File: config.mk
export PLATFORM = ihp-sg13g2
export DESIGN_NAME = algo_2r2w_rdq
export DESIGN_NICKNAME = d
export VERILOG_FILES = /design/src/rtl/algo_rdq_pkg.sv /design/src/rtl/algo_rdq_fifo.sv /design/src/rtl/algo_2r2w_rdq.sv
export SDC_FILE = /design/constraint.sdc
export NUM_CORES = 1
export LEC_CHECK = 0
export CORE_ASPECT_RATIO = 2
export CORE_MARGIN = 30
export CORE_UTILIZATION = 62
export DETAILED_ROUTE_END_ITERATION = 7
export DONT_BUFFER_PORTS = 1
export PLACE_DENSITY_LB_ADDON = 0.2
export SYNTH_ARGS = -nofsm -noshare
export SYNTH_HDL_FRONTEND = slang
export SYNTH_SLANG_ARGS = --single-unit
File: constraint.sdc
create_clock -name clk -period 1.4 [get_ports clk]
set_input_delay 0 -clock clk [delete_from_list [all_inputs] [get_ports clk]]
set_output_delay 0 -clock clk [all_outputs]
set_load 0.05 [all_outputs]
File: src/rtl/algo_rdq_pkg.sv
// Shared definitions for the 2R2W read-response queue: counter widths and error-flag layout.
package algo_rdq_pkg;

  // Default queue depth; the matching counter type is provided for integrators.
  localparam int unsigned RDQ_DEF_DEPTH = 4;
  localparam int unsigned RDQ_CNT_W     = $clog2(RDQ_DEF_DEPTH) + 1;

  // Bit positions inside the sticky error-flag vector.
  localparam int unsigned ERR_OVF_BIT = 0;
  localparam int unsigned ERR_SEQ_BIT = 1;
  localparam int unsigned ERR_NUM     = 2;

  typedef logic [RDQ_CNT_W-1:0] rdq_cnt_t;

  // Credit/count width: must be able to hold the value DEPTH itself.
  function automatic int unsigned cnt_width(input int unsigned depth);
    return int'($clog2(depth)) + 1;
  endfunction

endpackage

File: src/rtl/algo_rdq_fifo.sv
// One-port synchronous FIFO with a combinational head read and no push-to-pop bypass.
module algo_rdq_fifo
  import algo_rdq_pkg::*;
#(
  parameter int unsigned WIDTH    = 15,
  parameter int unsigned DEPTH    = 4,
  parameter int unsigned BITDEPTH = 2
) (
  input  logic                          clk,
  input  logic                          rst,
  input  logic                          push,
  input  logic                          pop,
  input  logic [WIDTH-1:0]              din,
  output logic [WIDTH-1:0]              dout,
  output logic [cnt_width(DEPTH)-1:0]   count,
  output logic                          full
);

  localparam int unsigned CNTW = cnt_width(DEPTH);

  logic [WIDTH-1:0]    mem [DEPTH];
  logic [BITDEPTH-1:0] wptr;
  logic [BITDEPTH-1:0] rptr;
  logic                empty;
  logic                pop_en;
  logic                push_en;

  // Occupancy flags; a full queue still accepts a push when it pops in the same cycle.
  always_comb begin
    empty   = (count == '0);
    full    = (count == CNTW'(DEPTH));
    pop_en  = pop & ~empty;
    push_en = push & (~full | pop_en);
    dout    = mem[rptr];
  end

  // Pointers and count; pointers wrap modulo DEPTH.
  always_ff @(posedge clk or negedge rst) begin
    if (!rst) begin
      wptr  <= '0;
      rptr  <= '0;
      count <= '0;
    end else begin
      if (push_en) begin
        wptr <= (wptr == BITDEPTH'(DEPTH - 1)) ? '0 : wptr + BITDEPTH'(1);
      end
      if (pop_en) begin
        rptr <= (rptr == BITDEPTH'(DEPTH - 1)) ? '0 : rptr + BITDEPTH'(1);
      end
      if (push_en && !pop_en) begin
        count <= count + CNTW'(1);
      end else if (pop_en && !push_en) begin
        count <= count - CNTW'(1);
      end
    end
  end

  // Storage array; contents need no reset since count gates visibility.
  always_ff @(posedge clk) begin
    if (push_en) begin
      mem[wptr] <= din;
    end
  end

endmodule

File: src/rtl/algo_2r2w_rdq.sv
// Per-port read-response queue: credit-gated request forwarding, return tracking and output FIFOs.
module algo_2r2w_rdq
  import algo_rdq_pkg::*;
#(
  parameter int unsigned NUMRDPRT = 2,
  parameter int unsigned WIDTH    = 15,
  parameter int unsigned BITADDR  = 8,
  parameter int unsigned DEPTH    = 4,
  parameter int unsigned BITDEPTH = 2,
  parameter int unsigned RD_LAT   = 1
) (
  input  logic                        clk,
  input  logic                        rst,
  input  logic [NUMRDPRT-1:0]         req_read,
  input  logic [NUMRDPRT*BITADDR-1:0] req_adr,
  output logic [NUMRDPRT-1:0]         req_rdy,
  output logic [NUMRDPRT-1:0]         read,
  output logic [NUMRDPRT*BITADDR-1:0] rd_adr,
  input  logic [NUMRDPRT-1:0]         rd_vld,
  input  logic [NUMRDPRT*WIDTH-1:0]   rd_dout,
  output logic [NUMRDPRT-1:0]         out_vld,
  output logic [NUMRDPRT*WIDTH-1:0]   out_dout,
  input  logic [NUMRDPRT-1:0]         out_rdy,
  output logic                        err_ovf,
  output logic                        err_seq
);

  localparam int unsigned CNTW = cnt_width(DEPTH);

  logic [CNTW-1:0]     cred     [NUMRDPRT];
  logic [CNTW-1:0]     cred_nxt [NUMRDPRT];
  logic [CNTW-1:0]     fifo_cnt [NUMRDPRT];
  logic [NUMRDPRT-1:0] fifo_full;
  logic [NUMRDPRT-1:0] acc;
  logic [NUMRDPRT-1:0] pop;
  logic [NUMRDPRT-1:0] exp_ret;
  logic [ERR_NUM-1:0]  err_q;
  logic                ovf_any;
  logic                seq_any;

  // Request path: accept only with a free credit, forward straight to the wrapper.
  assign acc    = req_read & req_rdy;
  assign read   = acc;
  assign rd_adr = req_adr;
  assign pop    = out_vld & out_rdy;

  // Per-port queue and credit-ready decode.
  for (genvar p = 0; p < NUMRDPRT; p++) begin : g_port
    assign req_rdy[p] = (cred[p] != '0);
    assign out_vld[p] = (fifo_cnt[p] != '0);

    algo_rdq_fifo #(
      .WIDTH    (WIDTH),
      .DEPTH    (DEPTH),
      .BITDEPTH (BITDEPTH)
    ) u_fifo (
      .clk   (clk),
      .rst   (rst),
      .push  (rd_vld[p]),
      .pop   (out_rdy[p]),
      .din   (rd_dout[p*WIDTH +: WIDTH]),
      .dout  (out_dout[p*WIDTH +: WIDTH]),
      .count (fifo_cnt[p]),
      .full  (fifo_full[p])
    );
  end

  // Credit next-state: accept consumes, pop returns, saturating at 0 and DEPTH.
  always_comb begin
    for (int p = 0; p < NUMRDPRT; p++) begin
      cred_nxt[p] = cred[p];
      if (acc[p] && !pop[p]) begin
        cred_nxt[p] = cred[p] - CNTW'(1);
      end else if (pop[p] && !acc[p] && (cred[p] < CNTW'(DEPTH))) begin
        cred_nxt[p] = cred[p] + CNTW'(1);
      end
    end
  end

  // Credit registers.
  always_ff @(posedge clk or negedge rst) begin
    if (!rst) begin
      for (int p = 0; p < NUMRDPRT; p++) begin
        cred[p] <= CNTW'(DEPTH);
      end
    end else begin
      for (int p = 0; p < NUMRDPRT; p++) begin
        cred[p] <= cred_nxt[p];
      end
    end
  end

  // Expected-return tracking: accepts delayed by the wrapper read latency.
  if (RD_LAT == 0) begin : g_exp_comb
    assign exp_ret = acc;
  end else begin : g_exp_sr
    logic [NUMRDPRT-1:0] exp_sr [RD_LAT];

    // Shift register of accepted requests still in flight.
    always_ff @(posedge clk or negedge rst) begin
      if (!rst) begin
        for (int i = 0; i < int'(RD_LAT); i++) begin
          exp_sr[i] <= '0;
        end
      end else begin
        exp_sr[0] <= acc;
        for (int i = 1; i < int'(RD_LAT); i++) begin
          exp_sr[i] <= exp_sr[i-1];
        end
      end
    end

    assign exp_ret = exp_sr[RD_LAT-1];
  end

  // Error detection: overflow is a drop-causing push, sequence is any return mismatch.
  always_comb begin
    ovf_any = |(rd_vld & fifo_full & ~pop);
    seq_any = |(rd_vld ^ exp_ret);
  end

  // Sticky error flags, cleared only by reset.
  always_ff @(posedge clk or negedge rst) begin
    if (!rst) begin
      err_q <= '0;
    end else begin
      err_q[ERR_OVF_BIT] <= err_q[ERR_OVF_BIT] | ovf_any;
      err_q[ERR_SEQ_BIT] <= err_q[ERR_SEQ_BIT] | seq_any;
    end
  end

  assign err_ovf = err_q[ERR_OVF_BIT];
  assign err_seq = err_q[ERR_SEQ_BIT];

endmodule

After elaboration in Yosys (flattened, before gate mapping)

Memories as Yosys holds them, arrays and structs flattened.
Cells that the tools add are included.

Bits in registers: 24
RAM bits: 120
Output and inout port bits: 54
Logic and storage cells: 96
Memories kept: 2

Memories:

| memory               | depth | width | read ports | clocked after Yosys merged registers in | wr ports | line                | source |
|---|---|---|---|---|---|---|---|
| g_port[0].u_fifo.mem | 4     | 15    | 1          | 0                                       | 1        | algo_rdq_fifo.sv:21 | `logic [WIDTH-1:0] mem [DEPTH];` |
| g_port[1].u_fifo.mem | 4     | 15    | 1          | 0                                       | 1        | algo_rdq_fifo.sv:21 |  |

$add $sub $neg: 12
$lt $le $gt $ge: 2
Equality and inequality tests: 6
Muxes and demuxes: 16
Bitwise logic cells: 18
Reductions and logical operators: 30

Operator list:

| operator                                                           | number |
|---|---|
| 3-bit two-way mux                                                  | 8 |
| 3-bit by 1-bit adder with 3-bit output, second input constant      | 4 |
| 3-bit nonzero test                                                 | 4 |
| 3-bit by 1-bit subtractor with 3-bit output, second input constant | 4 |
| 1-bit logical AND                                                  | 10 |
| 2-bit by 1-bit adder with 2-bit output, second input constant      | 4 |
| 2-bit AND                                                          | 4 |
| 2-bit == test, second input constant                               | 4 |
| 1-bit zero test                                                    | 8 |
| 2-bit two-way mux                                                  | 4 |
| 2-bit nonzero test                                                 | 4 |
| 3-bit == test, second input constant                               | 2 |
| 3-bit zero test                                                    | 2 |
| 3-bit less-than comparator, second input constant                  | 2 |
| 1-bit AND                                                          | 4 |
| 1-bit two-way mux                                                  | 4 |
| 1-bit NOT                                                          | 4 |
| 1-bit OR                                                           | 4 |
| 2-bit OR reduction                                                 | 2 |
| 2-bit NOT                                                          | 1 |
| 2-bit XOR                                                          | 1 |

Logic depth before layout (Yosys ltp)

Gate-level depths: netlist of run 1.

Depth after elaboration: 9
Depth in mapped cells: 8
Gate-level depth less buffers: 4

Modules after synthesis

From an unflattened synthesis of run 1, not the netlist that was laid out.

Cell total of the unflattened synthesis: 493
Area total of the unflattened synthesis: 12673.5 µm²

Modules (own cells, without submodules):

| module                            | instances | cells each | area an instance (µm²) |
|---|---|---|---|
| algo_rdq_fifo at g_port[0].u_fifo | 1         | 199        | 5713.5 |
| algo_rdq_fifo at g_port[1].u_fifo | 1         | 196        | 5660.9 |
| algo_2r2w_rdq                     | 1         | 98         | 1299.1 |

Worst setup path after synthesis of run 1

No wires, ideal clock.

Kind: flip-flop to flip-flop
Start point: register g_port[0].u_fifo.count[2]
End point: memory g_port[0].u_fifo.mem[0][10]
Library setup time: 0.122 ns
Arrival time: 1.030 ns
Required time: 1.278 ns
Slack: 0.249 ns
Stages on the path, launching flop included: 8
Path buffers: 3
Cell sequence: dfrbpq_1 > buf_8 > nor2b_2 > a21o_1 > buf_4 > nor3_2 > buf_8 > mux2_1

Cells in the longest elaborated chain, start to end: 7
Elaborated cells between the ends (all ways): 9

RTL lines:

| what                                      | line                | source |
|---|---|---|
| start, declared                           | algo_rdq_fifo.sv:15 | `output logic [cnt_width(DEPTH)-1:0] count,` |
| start signal, assigned                    | algo_rdq_fifo.sv:51 | `count <= count + CNTW'(1);` |
| start signal, assigned                    | algo_rdq_fifo.sv:53 | `count <= count - CNTW'(1);` |
| 3-bit zero test                           | algo_rdq_fifo.sv:30 | `empty = (count == '0);` |
| 1-bit NOT                                 | algo_rdq_fifo.sv:32 | `pop_en = pop & ~empty;` |
| 1-bit AND                                 | algo_rdq_fifo.sv:32 |  |
| 1-bit OR *                                | algo_rdq_fifo.sv:33 | `push_en = push & (~full \| pop_en);` |
| 1-bit AND *                               | algo_rdq_fifo.sv:33 |  |
| 1-bit two-way mux *                       | algo_rdq_fifo.sv:60 | `if (push_en) begin` |
| 1-bit two-way mux (not written as such) * | algo_rdq_fifo.sv:61 | `mem[wptr] <= din;` |
| end, declared                             | algo_rdq_fifo.sv:21 |  |

Mark *: on every way between the ends. The rest lies on a longest branch, timed or not.

Final worst setup path of run 1

Start point: register g_port[1].u_fifo.rptr[0]
End point: output port out_dout[29]

Cells in the longest elaborated chain, start to end: 1

RTL lines:

| what                   | line                | source |
|---|---|---|
| start, declared        | algo_rdq_fifo.sv:23 | `logic [BITDEPTH-1:0] rptr;` |
| start signal, assigned | algo_rdq_fifo.sv:48 | `rptr <= (rptr == BITDEPTH'(DEPTH - 1)) ? '0 : rptr + BITDEPTH'(1);` |
| memory read 4 x 15 bit | -                   |  |
| end, declared          | algo_2r2w_rdq.sv:22 | `output logic [NUMRDPRT*WIDTH-1:0] out_dout,` |

Every way passes these cells.

==> summary.txt, run 1 <==
Finish
  – Layout Nets: 767
  – Non-filler cells, final: 727
  – Post-layout instance area: 15700 um2
  – Layout area overhead: 25.7%
  – Ratio of cells with drive above 1 in the final layout: 11.7%
  – # fillers: 724
  – Antenna Cells: 0

GRT
  – Largest net degree at the start of global routing: 25
  – Vias in the first global route: 4643
  – Total Routing Usage GR: 6.67%
  – Number of antenna violations at the first check in global routing: 0
  – Total gr overflow: 0
  – First-pass GRT wire length: 31.9 mm

Power and ir drop
  – Worst IR Drop VDD: about 15 mV
  – Design Power: 20800 uW
  – Cell Pwr Density: 1330 nW/um2
  – Leak: 0.414 uW

Placed design
  – Number of port buffers: 0
  – Post-placement cell count: a little over 600
  – Placed standard-cell area: 13400 um2
  – Placed wire-length estimate: ~14 mm
  – Placer's final routability congestion estimate: 0.513

Synth
  – Post-synth top flop: dfrbpq_1
  – Avg Synthesized Cell Area: approximately 25 um2
  – Synth unique cells: 31
  – Syn Inst Count: ~500
  – Seq/Total Area, Yosys: 56.5%
  – Post-synth top area share: 56.5%
  – Ys Warns: 1
  – Yosys reg bits: 144
  – Commonest cells post-synth: dfrbpq_1, mux2_1, buf_1, mux4_1, o21ai_1
  – Most instantiated library cell after synthesis: dfrbpq_1
  – Post-synth top area cell: dfrbpq_1
  – Mapped cell area: 12500 um2
  – Largest cells by area after synthesis: dfrbpq_1, mux2_1, mux4_1

Floorplanning
  – Initial Util: 62.4%
  – Die height: 261 um
  – Boundary pin count: roughly 110
  – Core ar.: 20000 um2
  – Die width: 160 um
  – N_taps: 0
  – Die area: 41800 um2
  – Num rows: between 50 and 60

Outcome
  – Status: complete, but fails checks
  – Failing checks: max-fanout violations

Timing
  – Worst hold slack: 0.0000409 ns
  – Hold Vio Cnt, Final: 0
  – Max-fanout violation count: 1
  – Slew Viols, Final: 0
  – RSZ-0062 raised after global routing: true
  – Worst Max-Slew Pin Slew: 0.464 ns
  – Fin crit share: 93.6%
  – Max Freq: 0.763 GHz
  – Final Critical Period: roughly 1.3 ns
  – Fin Clk Skew: 0.00958 ns
  – Slew headroom: 81.5%
  – # setup viols final: 0

Drt
  – Avg WL per Cell: 27.8 um
  – DRC viols: 0
  – Avg Vias per Cell: 5.78
  – Initial DRC count: 231
  – Routed Antenna Nets: 0
  – DR pass1 iterations: 4
  – Total routed wirelength: 20.2 mm
  – Routed via count: 4204

Worst setup path
  – Critical Path Sink Type: primary output
  – R2r endpoint: g_port[1].u_fifo.mem[1][4]$_DFFE_PP_
  – Worst path slowest cell: mux4_1
  – WP data required: about 1.4 ns
  – CP max stage delay: roughly 0.41 ns
  – WP data arrival: 1.31 ns
  – Worst path cell trace: buf_2 > mux4_1
  – R2R Path Start: g_port[1].u_fifo.count[1]$_DFFE_PN0P_
  – Reg2reg setup slack: 0.09 ns
  – Delay-heaviest family, CP: multiplexers
  – Cell depth of the worst flop-to-flop path: 6
  – Critical setup path kind: reg2out
  – Crit path max fanout: 6
  – CP Launch Type: flop
  – Buf+Inv Stages, Crit Path: 1

CTS
  – CTS tree: done
  – Root Buffer Master: buf_8
  – Clock buffer count from CTS: 49
  – Clock tree sinks: 144
  – Setup Buffers After CTS: 0
  – Clk pin slew, worst setup/hold paths: ~0.020 ns
  – Clock Latency Late Sink: 0.37 ns
  – Clk buf depth: 3
  – H-tree levels: 5

Worst hold path
  – Hold crit path type: in2out
  – Hold path cells: 0
  – Hold path startpoint: req_adr[6]
  – Min-Delay Endpoint: rd_adr[6]

Run
  – # Max-Cap Violations: 0
cell type report:
type	count	area, um2	area share (%)
tie	120	871	5.55
clock inverter	16	87.1	0.555
multi-input combinational	287	4690	29.9
sequential	144	7050	45.0
clock buffer	49	1500	9.59
timing repair buffer	100	1420	9.04
inverter	11	61.7	0.393
routing by layer:
layer   track usage (%)  vias to the layer above  wire length [um]
Metal4           0.0642                        0               194
Metal2             16.4                     1903             10800
Metal3             10.8                       48              9200
Metal5                0                        -                 0
Metal1                -                     2253                 -
power by group:
group | switching [uW] | internal, uW
Sequential | 835 | 8330
Combinational | 3270 | 3510
Clock | 1460 | 3420
Total | 5570 | 15300
repair_timing:
item | 4_1_cts | 5_1_grt
resized for setup | 1 | 2
hold buffers | 38 | 0
endpoints found under the hold margin | 166 | 0
endpoints found under the setup margin | 1 | 2
cell families after synthesis:
logic type / count (synthesis) / share of synthesized area (%)
multiplexers: 151 / 26.7
flip-flops: 144 / 56.5
AND/OR/NAND/NOR: 92 / 7.14
buffers and inverters: 67 / 5.86
AO/OA/AOI/OAI: 36 / 2.75
XOR/XNOR: 8 / 0.930
other: 1 / 0.0581
how the worst max path moves through the flow:
stage,startpoint,cells past startpoint,end,slack (ns)
CTS,g_port[0].u_fifo.rptr[0]$_DFFE_PN0P_,2,out_dout[0],0.05
finish,g_port[1].u_fifo.rptr[0]$_DFFE_PN0P_,2,out_dout[29],0.09
global placement,g_port[0].u_fifo.count[0]$_DFFE_PN0P_,5,g_port[0].u_fifo.mem[1][7]$_DFFE_PP_,0.13
detailed placement,g_port[1].u_fifo.count[0]$_DFFE_PN0P_,6,g_port[1].u_fifo.mem[1][4]$_DFFE_PP_,0.12
floorplan,g_port[0].u_fifo.count[2]$_DFFE_PN0P_,7,g_port[0].u_fifo.mem[0][10]$_DFFE_PP_,0.25
global route,g_port[0].u_fifo.count[0]$_DFFE_PN0P_,5,g_port[0].u_fifo.mem[1][9]$_DFFE_PP_,-0.0001
state kept, by name, indices dropped and copies added, names as in the netlist:
signal	count
g_port.u_fifo.rptr	4
g_port.u_fifo.wptr	4
exp_ret	2
g_port.u_fifo.mem	120
g_port.u_fifo.count	6
err_q	2
cred	6
worst reg2reg max path, delay by kind of cell (launching register included):
family	cells	stage delay, ns
buffers and inverters	2	0.40
AND/OR/NAND/NOR	2	0.28
multiplexers	1	0.22
flip-flops	1	0.17
AO/OA/AOI/OAI	1	0.12
layout by cell type (no fill, tap or decap), types with 11 or more instances in the layout:
cell type / Yosys / layout
nor2b_1: 13 / 13
buf_8: 13 / 52
o21ai_1: 19 / 19
inv_1: 10 / 26
mux2_1: 121 / 121
buf_1: 30 / 32
a21oi_1: 12 / 12
dlygate4sd3_1: 0 / 38
dfrbpq_1: 144 / 144
nand2_1: 12 / 12
buf_16: 0 / 16
mux4_1: 30 / 30
nand3_1: 11 / 11
nor2_1: 12 / 12
tiehi: 1 / 120
per-stage QoR:
stage,setup TNS (ns),util (%),worst slack (ns)
2_1_floorplan,0,-,0.249
3_3_place_gp,0,67.0,0.134
3_5_place_dp,0,67.0,0.116
4_1_cts,0,78.1,0.0518
5_1_grt,-0.000143,78.4,-0.000143
6_report,0,78.4,0.0889
Power figures use the tool's default switching activity.
==> run 2, diff against run 1 <==
- CORE_UTILIZATION: 62 -> 67
- clock period: 1.4 -> 1.58 ns (I/O delays scaled with it)
==> summary.txt, run 2 (synthesized netlist as in run 1, its figures left out) <==
Outcome
  – Status: complete, but fails checks
  – Failing checks: max-fanout violations

Worst setup path
  – CP startpoint: g_port[1].u_fifo.count[1]$_DFFE_PN0P_
  – Reg2reg setup slack: 0.14 ns (+0.05 ns)
  – Worst path slowest cell: nor3_2
  – Delay-heaviest family, CP: simple AND/OR/NAND/NOR gates
  – Critical setup path kind: reg2reg
  – Worst path cell trace: nand2b_1 > o21ai_1 > nor3_2 > buf_4 > mux2_1
  – Buf+Inv Stages, Crit Path: 1 (unchanged)
  – Critical Path Sink Type: flop
  – R2r endpoint: g_port[1].u_fifo.mem[2][11]$_DFFE_PP_
  – Critical Path Stages: 5 (+3)
  – CP Launch Type: flop
  – WP data arrival: 1.68 ns (+0.37 ns)
  – Setup crit end: g_port[1].u_fifo.mem[2][11]$_DFFE_PP_
  – Crit path max fanout: 8 (+2)
  – Cell depth of the worst flop-to-flop path: 5 (-1)
  – CP max stage delay: 0.38 ns (-0.03 ns)
  – WP data required: 1.82 ns (+0.42 ns)
  – R2R Path Start: g_port[1].u_fifo.count[1]$_DFFE_PN0P_

CTS
  – H-tree levels: 5 (unchanged)
  – CTS tree: done
  – Clk pin slew, worst setup/hold paths: 0.02 ns (about the same)
  – Clock buffer count from CTS: 49 (unchanged)
  – Clock tree sinks: 144 (unchanged)
  – Clock Latency Late Sink: 0.37 ns (about the same)
  – Root Buffer Master: buf_8
  – Clk buf depth: 3 (unchanged)

Drt
  – Total routed wirelength: 20.7 mm (+2.2%)
  – Routed via count: 4263 (+1.4%)
  – Wire length on Metal3: 9.18 mm (-0.24%)
  – Avg WL per Cell: 28.5 um (+2.5%)
  – DR pass1 iterations: 5 (+1)
  – Metal4 Wirelength: 219 um (+13%)
  – Initial DRC count: 257 (+11%)
  – DRC viols: 0 (unchanged)
  – Routed Antenna Nets: 0 (unchanged)
  – Avg Vias per Cell: 5.88 (+1.7%)
  – Metal2 wire length: 11.3 mm (+4.0%)

Finish
  – # fillers: 577 (-20%)
  – Layout area overhead: 24.1%
  – Ratio of cells with drive above 1 in the final layout: 11.0% (-0.66 points)
  – Layout Nets: 765 (-0.26%)
  – Storage cell area: 7050 um2 (unchanged)
  – Most common cell after layout, fill and taps aside: dfrbpq_1
  – Largest reg by FF count: g_port.u_fifo.mem
  – Post-layout instance area: 15500 um2 (-1.2%)
  – Leading registers by flop count: g_port.u_fifo.mem: 120 flops, cred: 6 flops, g_port.u_fifo.count: 6 flops
  – Multi-input combinational cell area: 4690 um2 (unchanged)
  – Most frequent cells in the layout: dfrbpq_1, mux2_1, tiehi
  – Largest register FFs: 120 (unchanged)
  – Antenna Cells: 0 (unchanged)

Timing
  – Hold Vio Cnt, Final: 0 (unchanged)
  – Slew Viols, Final: 0 (unchanged)
  – Fin crit share: just over 90%
  – Fin Setup TNS: 0 ns (unchanged)
  – Final Critical Period: around 1.4 ns
  – Max Freq: ~0.69 GHz
  – Worst Max-Slew Pin Slew: 0.411 ns (-0.0530 ns)
  – Fin Clk Skew: 0.00588 ns (-0.00371 ns)
  – Slew headroom: 83.6% (+2.1 points)
  – RSZ-0062 raised after global routing: false
  – # setup viols final: 0 (unchanged)
  – Max-fanout violation count: 1 (unchanged)

Power and ir drop
  – Logic pwr share: 30.6% (-2.0 points)
  – Switching part of the total: 27.2% (+0.44 points)
  – Worst IR Drop VDD: 10.5 mV (-31%)
  – Clk pwr share: 24.0% (+0.6 points)
  – P_sw: 4910 uW (-12%)
  – Cell Pwr Density: 1160 nW/um2 (-12%)
  – Leak: 0.334 uW (-19%)
  – Seq pwr share: 45.5% (+1.5 points)
  – Int Pwr: 13100 uW (-14%)

Floorplanning
  – Die height: 253 um (-2.9%)
  – Die area: 39600 um2 (-5.2%)
  – Num rows: 51 (-3.8%)
  – Core ar.: 18500 um2 (-7.5%)
  – Boundary pin count: 108 (unchanged)
  – N_taps: 0 (unchanged)
  – Initial Util: 67.4% (+5.0 points)
  – Die width: 157 um (-2.4%)

Run
  – # Max-Cap Violations: 0 (unchanged)

GRT
  – Largest net degree at the start of global routing: 25 (unchanged)
  – First-pass GRT wire length: 31.6 mm (-0.90%)
  – Total Routing Usage GR: 7.10% (+0.43 points)
  – Total gr overflow: 0 (unchanged)
  – Vias in the first global route: 4575 (-1.5%)
  – Number of antenna violations at the first check in global routing: 0 (unchanged)

Placed design
  – Placed wire-length estimate: 14.1 mm (+1.8%)
  – Placer's final routability congestion estimate: 0.502 (-2.1%)
  – Placed standard-cell area: 13200 um2 (-1.6%)
  – Number of port buffers: 0 (unchanged)

Worst hold path
  – Hold crit path type: in2out
  – Hold path cells: 0 (unchanged)
[run 2: cell types whose count changed in the layout (fill, tap and decap cells not counted)]
cell	previous run	this run
buf_1	32	35
buf_2	8	6
buf_4	3	17
buf_8	52	35
[run 2: power groups by stage]
stage,logic [uW],clock network [uW],registers [uW]
after floorplan,4760,0,7810
after global placement,5360,0,8180
after detailed placement,5430,0,8230
after CTS,5560,4340,8210
after global routing,5870,4510,8360
final,5510,4320,8210
[run 2: how the worst min path moves through the flow]
stage	startpoint	endpoint	slack [ns]
2_1_floorplan	rst	cred[0]$_DFFE_PN0P_	0.1
3_3_place_gp	req_adr[0]	rd_adr[0]	0.0002
3_5_place_dp	req_adr[0]	rd_adr[0]	0.0002
4_1_cts	req_adr[0]	rd_adr[0]	0.0002
5_1_grt	req_adr[10]	rd_adr[10]	0.0003
6_report	req_adr[2]	rd_adr[2]	0.00004
[run 2: worst reg2reg max path, stage delays in order (launching register included)]
cell,delay [ns]
dfrbpq_1,0.22
nand2b_1,0.11
o21ai_1,0.18
nor3_2,0.38
buf_4,0.26
mux2_1,0.18
[run 2: per-layer routing]
layer	share of wire [%]	track usage [%]
Metal2	55	17.8
Metal3	44	11.2
Metal4	1.1	0.0789
Metal5	0.034	0
[run 2: cell type report]
type                    count  share of cell area, %
tie cells                 120                   5.62
inverters                  11                  0.398
repair buffers             98                   7.90
clock inverters            16                  0.562
multi-input cells         287                   30.3
clock buffers              49                   9.71
flip-flops and latches    144                   45.5
[run 2: repair_timing]
item | 4_1_cts | 5_1_grt
hold endpoints to repair | 166 | 0
setup endpoints to repair | 0 | 1
gates resized for setup | 0 | 0
hold buffers | 38 | 0
setup buffers | 0 | 4
[run 2: through the flow]
step                      std cells  hold slack, ns  setup slack [ns]  total power, uW  utilization (%)
after floorplan                 618          0.0970             0.429            12600                -
after global placement          610        0.000199             0.178            13500             71.3
after detailed placement        610        0.000199             0.143            13700             71.3
after CTS                       713        0.000199             0.115            18100             83.2
after global routing            725        0.000338            0.0306            18700             83.7
final                           725       0.0000435             0.140            18000             83.7
